$ cat src/rtl/packet_pkg.sv
// Shared types for the port transmit engine: FSM states, queued descriptor,
// packet field layout and saturating/popcount helpers.
package packet_pkg;

    localparam int PACKET_WIDTH = 16;
    localparam int SRC_LSB      = 0;
    localparam int TGT_LSB      = 4;
    localparam int DATA_LSB     = 8;

    typedef enum logic [1:0] {
        IDLE    = 2'd0,
        SEND    = 2'd1,
        BACKOFF = 2'd2,
        DROP    = 2'd3
    } tx_state_t;

    typedef struct packed {
        logic [3:0] target;
        logic [7:0] data;
    } tx_desc_t;

    // Counter add that sticks at all-ones instead of wrapping.
    function automatic logic [15:0] sat_add16(input logic [15:0] a, input logic [15:0] b);
        logic [16:0] sum;
        sum = {1'b0, a} + {1'b0, b};
        if (sum[16]) begin
            return 16'hFFFF;
        end else begin
            return sum[15:0];
        end
    endfunction

    function automatic logic [2:0] popcount4(input logic [3:0] v);
        return {2'b00, v[0]} + {2'b00, v[1]} + {2'b00, v[2]} + {2'b00, v[3]};
    endfunction

endpackage

$ cat src/rtl/tx_desc_fifo.sv
// Descriptor queue for port_tx_engine; DEPTH must be a power of two so the
// pointers wrap naturally.
module tx_desc_fifo
    import packet_pkg::*;
#(
    parameter int DEPTH = 4
) (
    input  logic     clk,
    input  logic     rst,
    input  logic     push,
    input  logic     pop,
    input  tx_desc_t wr_desc,
    output tx_desc_t rd_desc,
    output logic     full,
    output logic     empty
);

    localparam int AW = (DEPTH > 1) ? $clog2(DEPTH) : 1;
    localparam logic [AW:0] DEPTH_CNT = (AW + 1)'(DEPTH);

    tx_desc_t        mem_r [DEPTH];
    logic [AW-1:0]   wr_ptr_r;
    logic [AW-1:0]   rd_ptr_r;
    logic [AW:0]     count_r;
    logic            do_push_s;
    logic            do_pop_s;

    assign full      = (count_r == DEPTH_CNT);
    assign empty     = (count_r == {(AW + 1){1'b0}});
    assign do_push_s = push && !full;
    assign do_pop_s  = pop && !empty;
    assign rd_desc   = mem_r[rd_ptr_r];

    // Storage array carries no reset; only valid entries are ever read.
    always_ff @(posedge clk) begin
        if (do_push_s) begin
            mem_r[wr_ptr_r] <= wr_desc;
        end
    end

    // Pointers and occupancy; simultaneous push and pop leave count unchanged.
    always_ff @(posedge clk) begin
        if (rst) begin
            wr_ptr_r <= {AW{1'b0}};
            rd_ptr_r <= {AW{1'b0}};
            count_r  <= {(AW + 1){1'b0}};
        end else begin
            if (do_push_s) begin
                wr_ptr_r <= wr_ptr_r + {{(AW - 1){1'b0}}, 1'b1};
            end
            if (do_pop_s) begin
                rd_ptr_r <= rd_ptr_r + {{(AW - 1){1'b0}}, 1'b1};
            end
            case ({do_push_s, do_pop_s})
                2'b10:   count_r <= count_r + {{AW{1'b0}}, 1'b1};
                2'b01:   count_r <= count_r - {{AW{1'b0}}, 1'b1};
                default: count_r <= count_r;
            endcase
        end
    end

endmodule

$ cat src/rtl/port_tx_engine.sv
// Per-port transmit engine: queues descriptors and drives them into a switch
// input with retry/backoff/drop. Define PORT_TX_STATS_EN to build sent/drop counters.
module port_tx_engine
    import packet_pkg::*;
#(
    parameter int unsigned PORT_ID     = 0,
    parameter int          QDEPTH      = 4,
    parameter int          MAX_RETRY   = 8,
    parameter int          BACKOFF_CYC = 2
) (
    input  logic        clk,
    input  logic        rst,
    input  logic        req_valid,
    output logic        req_ready,
    input  logic [3:0]  req_target,
    input  logic [7:0]  req_data,
    output logic        tx_valid,
    output logic [3:0]  tx_source,
    output logic [3:0]  tx_target,
    output logic [7:0]  tx_data,
    input  logic        tx_full,
    output logic        busy,
    output logic [15:0] sent_cnt,
    output logic [15:0] drop_cnt
);

    localparam logic [7:0] RETRY_LIMIT = 8'(MAX_RETRY);
    localparam logic [3:0] BO_LAST     = (BACKOFF_CYC > 0) ? 4'(BACKOFF_CYC - 1) : 4'd0;
    localparam logic [3:0] SRC_ID      = 4'(PORT_ID);

    tx_state_t         state_r;
    tx_state_t         state_s;
    logic [7:0]        retry_r;
    logic [7:0]        retry_s;
    logic [3:0]        bo_r;
    logic [3:0]        bo_s;
    tx_desc_t          cur_desc_r;
    tx_desc_t          cur_desc_s;
    tx_desc_t          wr_desc_s;
    tx_desc_t          head_s;
    logic              pop_s;
    logic              push_s;
    logic              fifo_full_s;
    logic              fifo_empty_s;
    logic              accept_s;
    logic              drop_s;
    logic              send_next_s;
    logic              tx_valid_r;
    logic [3:0]        tx_target_r;
    logic [7:0]        tx_data_r;
    logic [PACKET_WIDTH-1:0] pkt_s;

    assign req_ready        = !rst && !fifo_full_s;
    assign push_s           = req_valid && req_ready;
    assign wr_desc_s.target = req_target;
    assign wr_desc_s.data   = req_data;
    assign busy             = !rst && (!fifo_empty_s || (state_r != IDLE));

    tx_desc_fifo #(
        .DEPTH (QDEPTH)
    ) u_fifo (
        .clk     (clk),
        .rst     (rst),
        .push    (push_s),
        .pop     (pop_s),
        .wr_desc (wr_desc_s),
        .rd_desc (head_s),
        .full    (fifo_full_s),
        .empty   (fifo_empty_s)
    );

    // Next-state, retry/backoff bookkeeping and descriptor capture.
    always_comb begin
        state_s    = state_r;
        retry_s    = retry_r;
        bo_s       = bo_r;
        cur_desc_s = cur_desc_r;
        pop_s      = 1'b0;
        accept_s   = 1'b0;
        drop_s     = 1'b0;
        case (state_r)
            IDLE: begin
                if (!fifo_empty_s) begin
                    pop_s      = 1'b1;
                    retry_s    = 8'd0;
                    cur_desc_s = head_s;
                    // Target-less descriptors are swallowed without transmitting.
                    if (head_s.target != 4'd0) begin
                        state_s = SEND;
                    end else begin
                        state_s = IDLE;
                    end
                end else begin
                    state_s = IDLE;
                end
            end
            SEND: begin
                if (!tx_full) begin
                    accept_s = 1'b1;
                    state_s  = IDLE;
                end else begin
                    retry_s = retry_r + 8'd1;
                    bo_s    = 4'd0;
                    if (retry_s == RETRY_LIMIT) begin
                        state_s = DROP;
                    end else if (BACKOFF_CYC == 0) begin
                        state_s = SEND;
                    end else begin
                        state_s = BACKOFF;
                    end
                end
            end
            BACKOFF: begin
                if (bo_r == BO_LAST) begin
                    state_s = SEND;
                end else begin
                    bo_s    = bo_r + 4'd1;
                    state_s = BACKOFF;
                end
            end
            DROP: begin
                drop_s  = 1'b1;
                state_s = IDLE;
            end
            default: begin
                state_s = IDLE;
            end
        endcase
    end

    assign send_next_s = (state_s == SEND);

    // State and registered switch-side outputs, zeroed outside SEND.
    always_ff @(posedge clk) begin
        if (rst) begin
            state_r     <= IDLE;
            retry_r     <= 8'd0;
            bo_r        <= 4'd0;
            cur_desc_r  <= '0;
            tx_valid_r  <= 1'b0;
            tx_target_r <= 4'd0;
            tx_data_r   <= 8'd0;
        end else begin
            state_r     <= state_s;
            retry_r     <= retry_s;
            bo_r        <= bo_s;
            cur_desc_r  <= cur_desc_s;
            tx_valid_r  <= send_next_s;
            tx_target_r <= send_next_s ? cur_desc_s.target : 4'd0;
            tx_data_r   <= send_next_s ? cur_desc_s.data : 8'd0;
        end
    end

    assign pkt_s     = {tx_data_r, tx_target_r, SRC_ID};
    assign tx_valid  = tx_valid_r;
    assign tx_source = pkt_s[SRC_LSB +: 4];
    assign tx_target = pkt_s[TGT_LSB +: 4];
    assign tx_data   = pkt_s[DATA_LSB +: 8];

`ifdef PORT_TX_STATS_EN
    logic [15:0] sent_r;
    logic [15:0] drop_r;

    // Saturating statistics; drops are weighted by the number of targets lost.
    always_ff @(posedge clk) begin
        if (rst) begin
            sent_r <= 16'd0;
            drop_r <= 16'd0;
        end else begin
            if (accept_s) begin
                sent_r <= sat_add16(sent_r, 16'd1);
            end
            if (drop_s) begin
                drop_r <= sat_add16(drop_r, {13'd0, popcount4(cur_desc_r.target)});
            end
        end
    end

    assign sent_cnt = sent_r;
    assign drop_cnt = drop_r;
`else
    logic unused_stats_s;
    assign unused_stats_s = accept_s ^ drop_s;
    assign sent_cnt       = 16'd0;
    assign drop_cnt       = 16'd0;
`endif

endmodule

$ cat config.mk
export PLATFORM = asap7
export DESIGN_NAME = port_tx_engine
export DESIGN_NICKNAME = d
export VERILOG_FILES = /design/src/rtl/packet_pkg.sv /design/src/rtl/tx_desc_fifo.sv /design/src/rtl/port_tx_engine.sv
export SDC_FILE = /design/constraint.sdc
export NUM_CORES = 1
export LEC_CHECK = 0
export ABC_AREA = 0
export BUFFER_PORTS_ARGS = -buffer_cell BUFx4_ASAP7_75t_R
export CORE_MARGIN = 3
export CORE_UTILIZATION = 40
export CORNER = WC
export CTS_BUF_LIST = BUFx8_ASAP7_75t_R
export DETAILED_ROUTE_END_ITERATION = 8
export GPL_TIMING_DRIVEN = 0
export PLACE_DENSITY = 0.59
export SLEW_MARGIN = 40
export SYNTH_ARGS = -nofsm -noshare
export SYNTH_HDL_FRONTEND = slang
export SYNTH_SLANG_ARGS = --single-unit
$ cat constraint.sdc
# times in ps, capacitances in fF
create_clock -name clk -period 670 [get_ports clk]
set_input_delay 67 -clock clk [delete_from_list [all_inputs] [get_ports clk]]
set_output_delay 67 -clock clk [all_outputs]
set_load 1 [all_outputs]
$ cat asap7_excerpts/config.mk
# Excerpt of asap7/config.mk
# A value set with ?= is a default, which the design's own settings replace.
export DONT_USE_CELLS          = *x1p*_ASAP7* *xp*_ASAP7*
export DONT_USE_CELLS          += SDF* ICG*
export PLACE_DENSITY ?= 0.60
export MIN_ROUTING_LAYER       ?= M2
export MIN_CLK_ROUTING_LAYER   ?= M4
export MAX_ROUTING_LAYER       ?= M7
$ cat asap7_excerpts/tech.lef
# Excerpt of asap7/lef/asap7_tech_1x_201209.lef
LAYER M2
  TYPE ROUTING ;
  DIRECTION HORIZONTAL ;
  WIDTH 0.018 ;
  PITCH 0.045 0.036 ;
END M2
LAYER M3
  TYPE ROUTING ;
  DIRECTION VERTICAL ;
  PITCH 0.036 ;
  WIDTH 0.018 ;
END M3
LAYER M4
  TYPE ROUTING ;
  DIRECTION HORIZONTAL ;
  PITCH 0.048 ;
  WIDTH 0.024 ;
END M4
LAYER M5
  TYPE ROUTING ;
  DIRECTION VERTICAL ;
  PITCH 0.048 ;
  WIDTH 0.024 ;
END M5
LAYER M6
  TYPE ROUTING ;
  DIRECTION HORIZONTAL ;
  PITCH 0.064 ;
  WIDTH 0.032 ;
END M6
LAYER M7
  TYPE ROUTING ;
  DIRECTION VERTICAL ;
  PITCH 0.064 ;
  WIDTH 0.032 ;
  TYPE ROUTING ;
  DIRECTION VERTICAL ;
END M7
# Excerpt of asap7/lef/asap7sc7p5t_28_R_1x_220121a.lef
SITE asap7sc7p5t
  CLASS CORE ;
  SIZE 0.054 BY 0.270 ;
END asap7sc7p5t
$ cat asap7_excerpts/setRC.tcl
# Excerpt of asap7/setRC.tcl
# Resistance in kohm and capacitance in fF, per um of wire. Final timing uses extracted values instead.
set_layer_rc -layer M2 -resistance 4.62311E-02 -capacitance 1.84542E-01
set_layer_rc -layer M3 -resistance 3.63251E-02 -capacitance 1.53955E-01
set_layer_rc -layer M4 -resistance 2.03083E-02 -capacitance 1.89434E-01
set_layer_rc -layer M5 -resistance 1.93005E-02 -capacitance 1.71593E-01
set_layer_rc -layer M6 -resistance 1.18619E-02 -capacitance 1.76146E-01
set_layer_rc -layer M7 -resistance 1.25311E-02 -capacitance 1.47030E-01
set_wire_rc -signal -resistance 3.23151E-02 -capacitance 1.73323E-01
set_wire_rc -clock -resistance 5.13971E-02 -capacitance 1.44549E-01
$ cat asap7_excerpts/cells.lib
/* Parts of the Liberty data used for synthesis and timing (excerpt, values as in the source). It
   holds, for a selection of cell families, the type with the most total area after synthesis of the
   first run. It also covers part of the worst setup path after layout of the first run. Delay
   tables are given for some arcs of that path. The other tables are samples, cut to their first
   index points. All files have the units and conditions of the first. Everything else is left out.
   */
/* asap7/lib/NLDM/asap7sc7p5t_AO_RVT_SS_nldm_211120.lib.gz */
library (asap7sc7p5t_AO_RVT_SS_nldm_211120) {
  delay_model : table_lookup;
  capacitive_load_unit (1,ff);
  leakage_power_unit : "1pW";
  time_unit : "1ps";
  voltage_unit : "1V";
  nom_temperature : 100;
  nom_voltage : 0.63;
  operating_conditions (PVT_0P63V_100C) {
    process : 1;
    temperature : 100;
    voltage : 0.63;
  }
  cell (AO21x1_ASAP7_75t_R) {
    area : 0.08748;
    leakage_power () {
      value : 1595.57;
    }
    pin (Y) {
      direction : output;
      function : "(A1 * A2) + (B)";
    }
    pin (A1) {
      direction : input;
      capacitance : 0.514506;
      rise_capacitance : 0.514506;
      fall_capacitance : 0.50706;
    }
    pin (A2) {
      direction : input;
      capacitance : 0.528252;
      rise_capacitance : 0.528014;
      fall_capacitance : 0.528252;
    }
    pin (B) {
      direction : input;
      capacitance : 0.529141;
      rise_capacitance : 0.525341;
      fall_capacitance : 0.529141;
    }
  }
}
/* asap7/lib/NLDM/asap7sc7p5t_INVBUF_RVT_SS_nldm_220122.lib.gz */
library (asap7sc7p5t_INVBUF_RVT_SS_nldm_211120) {
  lu_table_template (delay_template_7x7_x1) {
    variable_1 : input_net_transition;
    variable_2 : total_output_net_capacitance;
  }
  cell (BUFx2_ASAP7_75t_R) {
    area : 0.0729;
    leakage_power () {
      value : 1885.9;
    }
    pin (Y) {
      direction : output;
      function : "A";
      timing () {
        related_pin : "A";
        timing_sense : positive_unate;
        timing_type : combinational;
        cell_fall (delay_template_7x7_x1) {
          index_1 ("5, 10, 20, 40, 80, 160, 320");
          index_2 ("1.44, 2.88, 5.76, 11.52, 23.04, 46.08, 92.16");
          values ( \
            "27.6902, 32.3373, 40.2369, 54.6986, 82.7959, 138.678, 250.223", \
            "29.3422, 33.9744, 41.8852, 56.3616, 84.4575, 140.361, 251.908", \
            "32.9584, 37.607, 45.5072, 60.0092, 88.1342, 144.035, 255.588", \
            "39.9892, 44.6455, 52.5143, 66.8659, 94.9252, 150.788, 262.339", \
            "51.0861, 56.051, 64.2226, 78.8034, 106.827, 162.144, 273.686", \
            "65.5947, 71.0918, 79.6918, 94.6481, 122.853, 178.479, 288.892", \
            "84.2326, 90.3932, 99.7744, 115.247, 143.56, 199.475, 310.949" \
          );
        }
      }
    }
    pin (A) {
      direction : input;
      capacitance : 0.5065;
      rise_capacitance : 0.5065;
      fall_capacitance : 0.506375;
    }
  }
}
/* asap7/lib/NLDM/asap7sc7p5t_OA_RVT_SS_nldm_211120.lib.gz */
library (asap7sc7p5t_OA_RVT_SS_nldm_211120) {
  cell (OA211x2_ASAP7_75t_R) {
    area : 0.11664;
    leakage_power () {
      value : 2244.72;
    }
    pin (Y) {
      direction : output;
      function : "(A1 * B * C) + (A2 * B * C)";
    }
    pin (A1) {
      direction : input;
      capacitance : 0.452518;
      rise_capacitance : 0.450054;
      fall_capacitance : 0.452518;
    }
    pin (A2) {
      direction : input;
      capacitance : 0.481403;
      rise_capacitance : 0.481403;
      fall_capacitance : 0.480953;
    }
    pin (B) {
      direction : input;
      capacitance : 0.364942;
      rise_capacitance : 0.364942;
      fall_capacitance : 0.359935;
    }
    pin (C) {
      direction : input;
      capacitance : 0.375156;
      rise_capacitance : 0.375156;
      fall_capacitance : 0.368269;
    }
  }
}
/* asap7/lib/NLDM/asap7sc7p5t_SEQ_RVT_SS_nldm_220123.lib */
library (asap7sc7p5t_SEQ_RVT_SS_nldm_220123) {
  lu_table_template (delay_template_7x7) {
    variable_1 : input_net_transition;
    variable_2 : total_output_net_capacitance;
  }
  power_lut_template (passive_power_template_7x1) {
    variable_1 : input_transition_time;
  }
  cell (DFFHQNx1_ASAP7_75t_R) {
    area : 0.2916;
    leakage_power () {
      value : 3148.24;
    }
    pin (QN) {
      direction : output;
      function : "IQN";
      timing () {
        related_pin : "CLK";
        timing_sense : non_unate;
        timing_type : rising_edge;
        cell_fall (delay_template_7x7) {
          index_1 ("5, 10, 20, 40, 80, 160, 320");
          index_2 ("0.72, 1.44, 2.88, 5.76, 11.52, 23.04, 46.08");
          values ( \
            "68.9433, 77.2515, 90.3294, 109.369, 140.568, 197.644, 309.42", \
            "70.7562, 79.0601, 92.1511, 111.196, 142.39, 199.458, 311.233", \
            "74.375, 82.6789, 95.7604, 114.813, 145.952, 203.077, 314.854", \
            "81.2066, 89.5065, 102.591, 121.647, 152.842, 209.916, 321.694", \
            "91.8459, 100.137, 113.216, 132.27, 163.476, 220.554, 332.333", \
            "106.723, 115.02, 128.135, 147.19, 178.431, 235.508, 347.295", \
            "127.73, 135.986, 149.019, 168.13, 199.333, 256.593, 368.331" \
          );
        }
      }
    }
    pin (CLK) {
      direction : input;
      capacitance : 0.446638;
      rise_capacitance : 0.446567;
      fall_capacitance : 0.446638;
      internal_power () {
        when : "(!D * !QN)";
        fall_power (passive_power_template_7x1) {
          index_1 ("5, 10");
          values ( \
            "0.451302, 0.449199" \
          );
        }
      }
    }
    pin (D) {
      direction : input;
      capacitance : 0.524726;
      rise_capacitance : 0.524726;
      fall_capacitance : 0.518657;
    }
    ff (IQN,IQNN) {
      clocked_on : "CLK";
      next_state : "!D";
    }
  }
}
/* asap7/lib/NLDM/asap7sc7p5t_SIMPLE_RVT_SS_nldm_211120.lib.gz */
library (asap7sc7p5t_SIMPLE_RVT_SS_nldm_211120) {
  lu_table_template (delay_template_7x7_x1) {
    variable_1 : input_net_transition;
    variable_2 : total_output_net_capacitance;
  }
  cell (AND2x2_ASAP7_75t_R) {
    area : 0.08748;
    pin (Y) {
      direction : output;
      function : "(A * B)";
      timing () {
        related_pin : "B";
        timing_sense : positive_unate;
        timing_type : combinational;
        cell_fall (delay_template_7x7_x1) {
          index_1 ("5, 10, 20, 40, 80, 160, 320");
          index_2 ("1.44, 2.88, 5.76, 11.52, 23.04, 46.08, 92.16");
          values ( \
            "28.4799, 33.1928, 41.1152, 55.6228, 83.7529, 139.663, 251.243", \
            "30.1334, 34.8366, 42.7967, 57.3146, 85.4659, 141.352, 252.937", \
            "33.7086, 38.4094, 46.3877, 60.9097, 89.1309, 145.002, 256.54", \
            "40.9098, 45.5245, 53.4123, 67.8477, 96.0312, 151.862, 263.44", \
            "52.0512, 57.0897, 65.2995, 79.9126, 107.983, 163.351, 274.894", \
            "67.3305, 72.7524, 81.4372, 96.4364, 124.595, 180.207, 290.629", \
            "87.5312, 93.6967, 103.125, 118.586, 147.11, 203.057, 314.595" \
          );
        }
      }
    }
    pin (A) {
      direction : input;
      capacitance : 0.447496;
      rise_capacitance : 0.447496;
      fall_capacitance : 0.437154;
    }
    pin (B) {
      direction : input;
      capacitance : 0.490388;
      rise_capacitance : 0.489888;
      fall_capacitance : 0.490388;
    }
  }
}
# The excerpt's cells in the synthesized netlist of the first run
[synth_cell_usage] cell="DFFHQNx1" count=96 total_area_um2=27.994
[synth_cell_usage] cell="AO21x1" count=55 total_area_um2=4.811
[synth_cell_usage] cell="OA211x2" count=39 total_area_um2=4.549
[synth_cell_usage] cell="BUFx2" count=62 total_area_um2=4.520
[synth_cell_usage] cell="AND2x2" count=25 total_area_um2=2.187
[synth_cell_usage] cell="other types (23)" count=265 total_area_um2=22.905
[synth_cell_usage] cell="total" count=542 total_area_um2=66.966

# Cell delays on the worst setup path of the routed design of the first run
# With extracted wires. A load is pins plus wire; the timer also models wire resistance, so a delay can differ from the table's value at that load.
[layout_path_start] path_kind="register -> register" launch_clock_arrival_ps=77.7
[layout_arcs] cell="DFFHQNx1" arc="CLK -> QN" edge_in_out="rise -> fall" wire_delay_in_ps=0.0 input_slew_ps=25.5 load_fF=4.98 arc_delay_ps=111.2 out_arrival_ps=188.8
[layout_arcs] cell="AND2x2" arc="B -> Y" edge_in_out="fall -> fall" wire_delay_in_ps=0.8 input_slew_ps=78.1 load_fF=3.94 arc_delay_ps=59.2 out_arrival_ps=248.8
[layout_arcs] cell="NAND2x1" arc="A -> Y" edge_in_out="fall -> rise" wire_delay_in_ps=0.7 input_slew_ps=30.5 load_fF=5.17 arc_delay_ps=52.8 out_arrival_ps=302.3
[layout_arcs] cell="BUFx2" arc="A -> Y" edge_in_out="rise -> rise" wire_delay_in_ps=0.2 input_slew_ps=87.1 load_fF=11.45 arc_delay_ps=80.4 out_arrival_ps=382.9
[layout_arcs] cell="NAND2x1" arc="B -> Y" edge_in_out="rise -> fall" wire_delay_in_ps=4.1 input_slew_ps=92.8 load_fF=1.28 arc_delay_ps=29.1 out_arrival_ps=416.1
[layout_arcs] cell="AND2x2" arc="B -> Y" edge_in_out="fall -> fall" wire_delay_in_ps=0.1 input_slew_ps=34.0 load_fF=0.58 arc_delay_ps=36.0 out_arrival_ps=452.2
[layout_arcs] cell="OA211x2" arc="C -> Y" edge_in_out="fall -> fall" wire_delay_in_ps=0.1 input_slew_ps=11.3 load_fF=0.57 arc_delay_ps=53.5 out_arrival_ps=505.7
[layout_arcs] cell="BUFx2" arc="A -> Y" edge_in_out="fall -> fall" wire_delay_in_ps=0.0 input_slew_ps=19.9 load_fF=0.62 arc_delay_ps=30.2 out_arrival_ps=536.0
[layout_path_end] arrival_time_ps=536.0 required_ps=743.9 slack_ps=207.9

==> flow_metrics.tcl, run 1 <==
set metrics [dict create \
    status "complete, no violations" \
    p_leak_nw 1030 \
    clockBufferDepth 2 \
    synth_flop_cell "DFFHQNx1" \
    hold_path_class "in2reg" \
    worst-path-max-fanout 10 \
    finalClockSkew_ps 5.29 \
    diodes 0 \
    p_clk_frac 0.178 \
    io_buffers 29 \
    cts_setup_buffers 0 \
    layout_common_cells "DFFHQNx1 (96), INVx1 (62), BUFx2 (62)" \
    postRouteAntennaNets 0 \
    power_density_mw_per_mm2 6540 \
    syn_area_um2 67.0 \
    synth_area_leaders "DFFHQNx1 (42%), AO21x1 (7.2%), OA211x2 (6.8%), BUFx2 (6.7%), NAND2x1 (5.4%)" \
    critPathSlowestCell "DFFHQNx1" \
    fillers 894 \
    dr.first_iter.drc_count 72 \
    final_common_cell "DFFHQNx1" \
    grt_max_degree 15 \
    syn_inst 542 \
    ctsRootBufferMaster "BUFx8" \
    switching_power_uw 152 \
    core_um2 164 \
    start_util 0.409 \
    core.rowCount 47 \
    ir_drop_v 0.00143 \
    dp_cells 700 \
    synth_seq_cells 96 \
    period_minus_slack_ps 462 \
    post-route-util 0.466 \
    ctsResizeCount 0 \
    drv_slew 0 \
    synth_area_leader_cell "DFFHQNx1" \
    worst_pin_slew_ps 112 \
    start_kind "flip-flop" \
    max_freq_mhz 2160 \
    fin_cells 715 \
    p_sw_frac 0.305 \
    synth_compound_area_frac 0.186 \
    synthArstFlopShare 0 \
    final_layout_size_suffix_gt1_frac 0.343 \
    grt_pass1_vias 4023 \
    synthToLayoutAreaGrowth_pct 14.0 \
    max_slew_margin 0.650 \
    hold_slack_ps 16.5 \
    dieArea_um2 359 \
    grt_pass1_wl_um 2080 \
    path_class "reg2reg" \
    multi_input_area_um2 29.0 \
    vias_per_cell 6.13 \
    cp_cell_sequence "AND2x2, NAND2x1, BUFx2, NAND2x1, AND2x2, OA211x2, BUFx2" \
    synth_area_per_cell_um2 0.124 \
    drc 0 \
    setup.worst_path.end_class "flip-flop" \
    first_pass_iters 3 \
    cts.sinks 96 \
    finalSetupViolCount 0 \
    max_cap_viol_count 0 \
    clock_latency_ps 79 \
    cpLargestDelayFamily "simple AND/OR/NAND/NOR gates" \
    synth_comb_area_leader "simple AND/OR/NAND/NOR gates" \
    seq_area_frac_synth 0.418 \
    cts_hold_buf 0 \
    min_delay_path_depth 2 \
    cp.arrival_ps 536 \
    yosys_warnings 1 \
    min_period_over_period 0.690 \
    yosysTopAreaCellShare 0.418 \
    cts_max_level 3 \
    place_ws_ps 204 \
    p_comb_frac 0.414 \
    cp_data_required_time_ps 744 \
    totalWireLength_um 1350 \
    dpl.hpwl_um 1070 \
    cp_num_cells 7 \
    fp.dieH_um 18.9 \
    power_frac_seq 0.408 \
    synth_xor_xnor_area_share 0.0120 \
    dr_total_vias 4381 \
    dieWidth_um 18.9 \
    p_int_uw 346 \
    synth_fa_ha_area_frac 0 \
    pin_count 67 \
    cts_tree "done" \
    synth-simple-area-share 0.234 \
    setup-tns-final_ps 0 \
    gr-total-overflow 0 \
    ys_types 28 \
    rsz0062_at_grt "no" \
    r2r.worst_path.cells 7 \
    cts_buffers 9 \
    nets 633 \
    regArea_um2 28.0 \
    fin_ws_ps 208 \
    crit_buf_inv 2 \
    grt_usage 0.0449 \
    finalHoldViolCount 0 \
    critPathMaxStageDelay_ps 111 \
    gp_congestion 0.536 \
    avgRoutedWirePerCell_um 1.88 \
    clk_pin_slew_ps 26 \
]
stage by stage:
stage	area, µm²	power [mW]
finish	76.4	0.500
floorplan	68.5	0.382
detailed placement	74.2	0.416
CTS	76.4	0.502
global placement	74.2	0.415
global route	76.4	0.519
registers in the layout (all words and copies together) (netlist names), named ones only:
register         flops
u_fifo.mem_r        48
cur_desc_r          12
retry_r              8
tx_data              8
bo_r                 4
tx_target            4
u_fifo.count_r       3
state_r              2
u_fifo.rd_ptr_r      2
u_fifo.wr_ptr_r      2
tx_valid             1
final cells by class:
cell class / instances / area share
multi-input cells: 298 / 0.379
flip-flops and latches: 96 / 0.367
plain buffers: 85 / 0.0947
repair buffers: 29 / 0.0388
well taps: 94 / 0.0359
inverters: 62 / 0.0357
clock buffers: 11 / 0.0252
tie cells: 36 / 0.0206
clock inverters: 4 / 0.00325
per-layer routing:
metal  up-vias  wire (µm)  GRT usage
M2        2250        579      0.101
M6           0          0          0
M4          48        123     0.0189
M1        1877          -          -
M5           0         57     0.0175
M7           -          0          0
M3         206        586     0.0819
power by group through the flow:
stage	clock (mW)	sequential [mW]	combinational [mW]
2_1_floorplan	0	0.207	0.175
3_3_place_gp	0	0.209	0.207
3_5_place_dp	0	0.209	0.207
4_1_cts	0.0901	0.204	0.208
5_1_grt	0.0945	0.206	0.219
6_report	0.0890	0.204	0.207
Yosys cell counts (2+ instances only):
cell type,n
BUFx2,62
AO32x1,2
XOR2x2,2
INVx1,61
AND2x2,25
DFFHQNx1,96
OR3x1,22
OA21x2,15
XNOR2x2,3
OR4x1,8
NAND2x1,41
AO21x1,55
BUFx6f,11
OAI21x1,4
NAND3x1,3
AOI21x1,5
NOR2x1,26
BUFx3,10
AND4x1,26
OA211x2,39
AND3x1,19
cells by family after synthesis:
family | count (synthesis)
DFF | 96
xor gates and xnor gates | 5
other | 1
and+or+nand+nor | 171
AOI/OAI and AO/OA | 122
buffers and inverters | 147
path summary, 6_finish.rpt:
| path | from | to | slack [ps] |
|---|---|---|---|
| worst min-delay path | rst | bo_r[1] | 16 |
| worst min register to register | u_fifo.mem_r[1][10] | u_fifo.mem_r[1][10] | 80 |
| worst max register to register | state_r[0] | tx_data[4] | 208 |
| worst max-delay path | state_r[0] | tx_data[4] | 208 |
Power figures use the tool's default switching activity.
==> run 2, diff against run 1 <==
==> constraint.sdc (replaced) <==
# times in ps, capacitances in fF
create_clock -name clk -period 430 [get_ports clk]
set_input_delay 43 -clock clk [delete_from_list [all_inputs] [get_ports clk]]
set_output_delay 43 -clock clk [all_outputs]
set_load 1 [all_outputs]
==> run 2 against run 1 <==
- the flow now finishes with violations (setup timing)
- cell count is 0.14% higher
- design area hardly changed
- clock-buffer cell count is 2 lower
- register-to-register slack worse by 230 ps
- critical path depth is 2 higher
- worst setup slack worse by 230 ps
- non-clock buffer count stayed put
- total power is 56% higher
- critical path type unchanged
==> flow_metrics.tcl, run 2 (same netlist as run 1, synthesis figures left out) <==
set metrics [dict create \
    status "complete, but fails checks" \
    violations "setup timing" \
    postPlaceCellArea_um2 74.2 \
    top_register "u_fifo.mem_r" \
    cts_buffers 9 \
    worst-path-max-fanout 5 \
    grt_pass1_wl_um 2090 \
    cts.sinks 96 \
    hold_slack_ps 11.2 \
    fillers 853 \
    ctsRootBufferMaster "BUFx8" \
    finalClockSkew_ps 5.35 \
    postRouteAntennaNets 0 \
    largestRegisters "u_fifo.mem_r (48), cur_desc_r (12)" \
    diodes 0 \
    gp_congestion 0.533 \
    place_ws_ps -27.4 \
    io_buffers 29 \
    fin_ws_ps -17.9 \
    dpl.hpwl_um 1080 \
    clock_latency_ps 79 \
    drv_slew 0 \
    drc 0 \
    worst_pin_slew_ps 116 \
    core.rowCount 47 \
    dr_total_vias 4460 \
    period_minus_slack_ps 448 \
    dieArea_um2 359 \
    max_freq_mhz 2230 \
    totalWireLength_um 1350 \
    power_density_mw_per_mm2 10200 \
    rsz0062_at_grt "yes" \
    finalSetupViolCount 4 \
    clk_pin_slew_ps 28 \
    post-route-util 0.466 \
    dr.first_iter.drc_count 66 \
    fp.dieH_um 18.9 \
    cts_max_level 3 \
    cp.arrival_ps 523 \
    grt_max_degree 16 \
    core_um2 164 \
    clockBufferDepth 2 \
    gr-total-overflow 0 \
    p_total_uw 781 \
    first_pass_iters 4 \
    max_slew_margin 0.638 \
    start_util 0.409 \
    fin_area_um2 76.3 \
    start_kind "flip-flop" \
    min_period_over_period 1.04 \
    cp_data_required_time_ps 505 \
    multi_input_area_um2 29.1 \
    pin_count 67 \
    hold_path_class "in2reg" \
    cts_tree "done" \
    grt_usage 0.0449 \
    ir_drop_v 0.00266 \
    final_layout_size_suffix_gt1_frac 0.347 \
    final_common_cell "DFFHQNx1" \
    vias_per_cell 6.23 \
    max_cap_viol_count 0 \
    largest_reg_flops 48 \
    layout_common_cells "DFFHQNx1 (96), INVx1 (62), BUFx2 (57)" \
    finalHoldViolCount 0 \
    setup.worst_path.end_class "flip-flop" \
    path_class "reg2reg" \
    dieWidth_um 18.9 \
    synthToLayoutAreaGrowth_pct 14.0 \
    nets 633 \
    grt_pass1_vias 4030 \
    avgRoutedWirePerCell_um 1.89 \
    p_leak_nw 1020 \
    regArea_um2 28.0 \
]
-- run 2: cell count changes in the layout (fill, tap and decap cells not counted) --
cell / delta
BUFx3: +7
INVx5: +1
NAND2x1: -2
INVx2: +2
BUFx2: -5
BUFx5: -1
BUFx6f: -1
BUFx8: -2
NAND2x2: +2
-- run 2: timing repair --
item / CTS / global route
gates resized for setup: 3 / 8
setup endpoints to repair: 17 / 17
setup buffers: 2 / 3
pin swaps: 0 / 4
endpoints found under the hold margin: 5 / 0
hold buffers: 1 / 0
gates cloned: 0 / 2
-- run 2: critical path: stages, from the launching register on --
cell and delay [ps]:
DFFHQNx1 92, BUFx3 36, BUFx6f 28, NAND2x1 14, OA211x2 58, OR4x1 56
OA21x2 49, BUFx6f 33, OA211x2 50, BUFx6f 27
-- run 2: path summary, 6_finish.rpt --
path / startpoint / end / slack (ps) / cells past startpoint
min reg2reg: u_fifo.mem_r[1][10] / u_fifo.mem_r[1][10] / 83 / 1
min: req_data[7] / u_fifo.mem_r[0][7] / 11 / 2
max: flip-flop / tx_target[0] / -18 / 9
max reg2reg: flip-flop / tx_target[0] / -18 / 9
-- run 2: layer usage --
layer,GRT usage,vias up,wire length (µm)
M1,-,1878,-
M2,0.103,2310,566
M3,0.0797,223,588
M4,0.0189,49,135
M5,0.0181,0,62
M6,0,0,0
M7,0,-,0
-- run 2: through the flow --
| stage | setup TNS (ps) | std cells |
|---|---|---|
| global route | -87.4 | 716 |
| floorplan | 0 | 577 |
| detailed placement | -288 | 700 |
| global placement | -275 | 700 |
| finish | -69.5 | 716 |
| CTS | -122 | 719 |
-- run 2: cell type report --
type | count | area share
Sequential cell | 96 | 0.367
Clock inverter | 7 | 0.00611
Timing Repair Buffer | 37 | 0.0489
Clock buffer | 9 | 0.0206
Tie cell | 36 | 0.0206
Buffer | 77 | 0.0844
Tap cell | 94 | 0.0359
Inverter | 62 | 0.0357
Multi-Input combinational cell | 298 | 0.381
-- run 2: where the power goes --
group          total (mW)  internal, mW  leakage [nW]  switching (mW)
logic               0.334         0.185           719           0.148
clock network       0.131        0.0600          36.1          0.0704
registers           0.316         0.291           263          0.0255
==> run 3, diff against run 2 <==
--- a/config.mk
+++ b/config.mk
@@ -12,7 +12,6 @@
 export CORNER = WC
 export CTS_BUF_LIST = BUFx8_ASAP7_75t_R
 export DETAILED_ROUTE_END_ITERATION = 8
-export GPL_TIMING_DRIVEN = 0
 export PLACE_DENSITY = 0.59
 export SLEW_MARGIN = 40
 export SYNTH_ARGS = -nofsm -noshare
==> constraint.sdc (replaced) <==
# times in ps, capacitances in fF
create_clock -name clk -period 535 [get_ports clk]
set_input_delay 53.5 -clock clk [delete_from_list [all_inputs] [get_ports clk]]
set_output_delay 53.5 -clock clk [all_outputs]
set_load 1 [all_outputs]
==> run 3 against run 2 <==
- the flow now finishes without violations
- hold slack got worse by 3.4 ps
- total power fell by 23%
- via count fell by 6.6%
- combinational power fell by 33%
- sequential power fell by 17%
- clock power fell by 9%
- fmax fell by 2.0%
- clock-buffer cell count rose by 1
- critical path type unchanged
==> flow_metrics.tcl, run 3 (same netlist as run 1, synthesis figures left out) <==
set metrics [dict create \
    critPathMaxStageDelay_ps 157 \
    p_sw_frac 0.315 \
    ctsResizeCount 0 \
    critPathSlowestCell "DFFHQNx2" \
    p_clk_frac 0.196 \
    cp_data_required_time_ps 608 \
    hold_path.startpoint "rst" \
    max_freq_mhz 2190 \
    worst_pin_slew_ps 165 \
    clock_latency_ps 81 \
    cts_setup_buffers 0 \
    setup-tns-final_ps 0 \
    postRouteAntennaNets 0 \
    fillers 844 \
    p_int_uw 414 \
    cp_cell_sequence "BUFx6f, NAND2x1, OA211x2, OR3x1, AND2x2, OA211x2" \
    finalHoldViolCount 0 \
    first_pass_iters 4 \
    final_layout_size_suffix_gt1_frac 0.263 \
    start_util 0.409 \
    cp.arrival_ps 530 \
    largestRegisters "u_fifo.mem_r (48), cur_desc_r (12)" \
    clk_pin_slew_ps 29 \
    switching_power_uw 191 \
    fin_cells 645 \
    nets 562 \
    cpMostUsedCell "OA211x2" \
    dp_cells 629 \
    finalClockSkew_ps 6.26 \
    drc 0 \
    diodes 0 \
    cts_tree "done" \
    dpl.hpwl_um 950 \
    power_frac_seq 0.431 \
    p_comb_frac 0.372 \
    clockBufferDepth 2 \
    rsz0062_at_grt "no" \
    largest_reg_flops 48 \
    max_cap_viol_count 0 \
    core.rowCount 47 \
    grt_usage 0.0413 \
    core_um2 164 \
    postPlaceCellArea_um2 68.1 \
    cts_max_level 3 \
    whs_endpoint "retry_r[5]" \
    gp_congestion 0.543 \
    fin_area_um2 70.7 \
    synthToLayoutAreaGrowth_pct 5.57 \
    r2r_setup_slack_ps 78 \
    r2r.worst_path.cells 6 \
    vias_per_cell 6.46 \
    cts_buffers 9 \
    layout_common_cells "DFFHQNx1 (95), INVx1 (61), AO21x1 (55)" \
    dieWidth_um 18.9 \
    power_density_mw_per_mm2 8560 \
    top_register "u_fifo.mem_r" \
    hold_path_class "in2reg" \
    min_period_over_period 0.854 \
    ctsRootBufferMaster "BUFx8" \
    final_common_cell "DFFHQNx1" \
    grt_pass1_vias 3693 \
    grt_max_degree 32 \
    pin_count 67 \
    dr_total_vias 4165 \
    start_kind "flip-flop" \
    cts_hold_buf 0 \
    cts.sinks 96 \
    p_leak_nw 847 \
    dieArea_um2 359 \
    totalWireLength_um 1240 \
    max_slew_margin 0.486 \
    p_total_uw 605 \
    gr-total-overflow 0 \
    min_delay_path_depth 2 \
    r2r_end "tx_data[5]" \
    grt_pass1_wl_um 1940 \
    status "complete, no violations" \
    period_minus_slack_ps 457 \
    fp.dieH_um 18.9 \
    avgRoutedWirePerCell_um 1.93 \
    ir_drop_v 0.00219 \
    drv_slew 0 \
    finalSetupViolCount 0 \
    dr.first_iter.drc_count 117 \
    io_buffers 30 \
    path_class "reg2reg" \
    worst-path-max-fanout 25 \
    setup.worst_path.end_class "flip-flop" \
]
## run 3: changes by cell type in the layout (fill, tap and decap cells not counted), moves of 2 or more
cell	change
INVx2	-4
NAND2x2	-2
INVx5	+2
BUFx2	-46
BUFx6f	-9
BUFx3	-16
NAND2x1	+2
## run 3: power by group through the flow
stage,combinational [mW],clock [mW],sequential [mW]
after floorplan,0.219,0,0.259
after global placement,0.225,0,0.268
after detailed placement,0.226,0,0.268
after CTS,0.227,0.121,0.261
after global routing,0.241,0.126,0.263
final,0.225,0.119,0.261
## run 3: final cells by class
cell class	count	area (µm²)	area share
flip-flops and latches	96	28.0	0.396
inverters	62	2.73	0.0386
clock buffers	10	1.75	0.0247
well taps	94	2.74	0.0388
tie cells	36	1.57	0.0223
clock inverters	6	0.831	0.0118
repair buffers	43	4.10	0.0580
multi-input cells	298	29.0	0.410
## run 3: critical path, delay by kind of cell (launching register included)
family / cells / cell delay, ps
and+or+nand+nor: 3 / 104
AOI/OAI and AO/OA: 2 / 108
DFF: 1 / 157
buffers and inverters: 1 / 74
## run 3: per-stage QoR
step                worst slack (ps)  utilization  hold WS, ps
floorplan                        101            -         65.3
global placement                85.0        0.416         83.7
detailed placement              84.1        0.416         85.3
CTS                             80.3        0.432         4.29
global route                    65.1        0.432         3.67
finish                          78.2        0.432         7.79
## run 3: worst max-delay path by stage
stage / end / slack [ps] / depth (start not counted)
after CTS: tx_data[6] / 80 / 6
after global routing: u_fifo.mem_r[1][11] / 65 / 6
after floorplan: tx_data[0] / 101 / 8
after global placement: tx_data[5] / 85 / 6
final: tx_data[5] / 78 / 6
after detailed placement: tx_data[6] / 84 / 6
## run 3: per-layer routing
layer  GRT usage  wire length, µm  vias to the layer above
M3        0.0665              498                      170
M6             0                0                        0
M1             -                -                     1736
M7             0                0                        -
M5        0.0190               64                        0
M4        0.0150               83                       46
M2         0.103              595                     2213
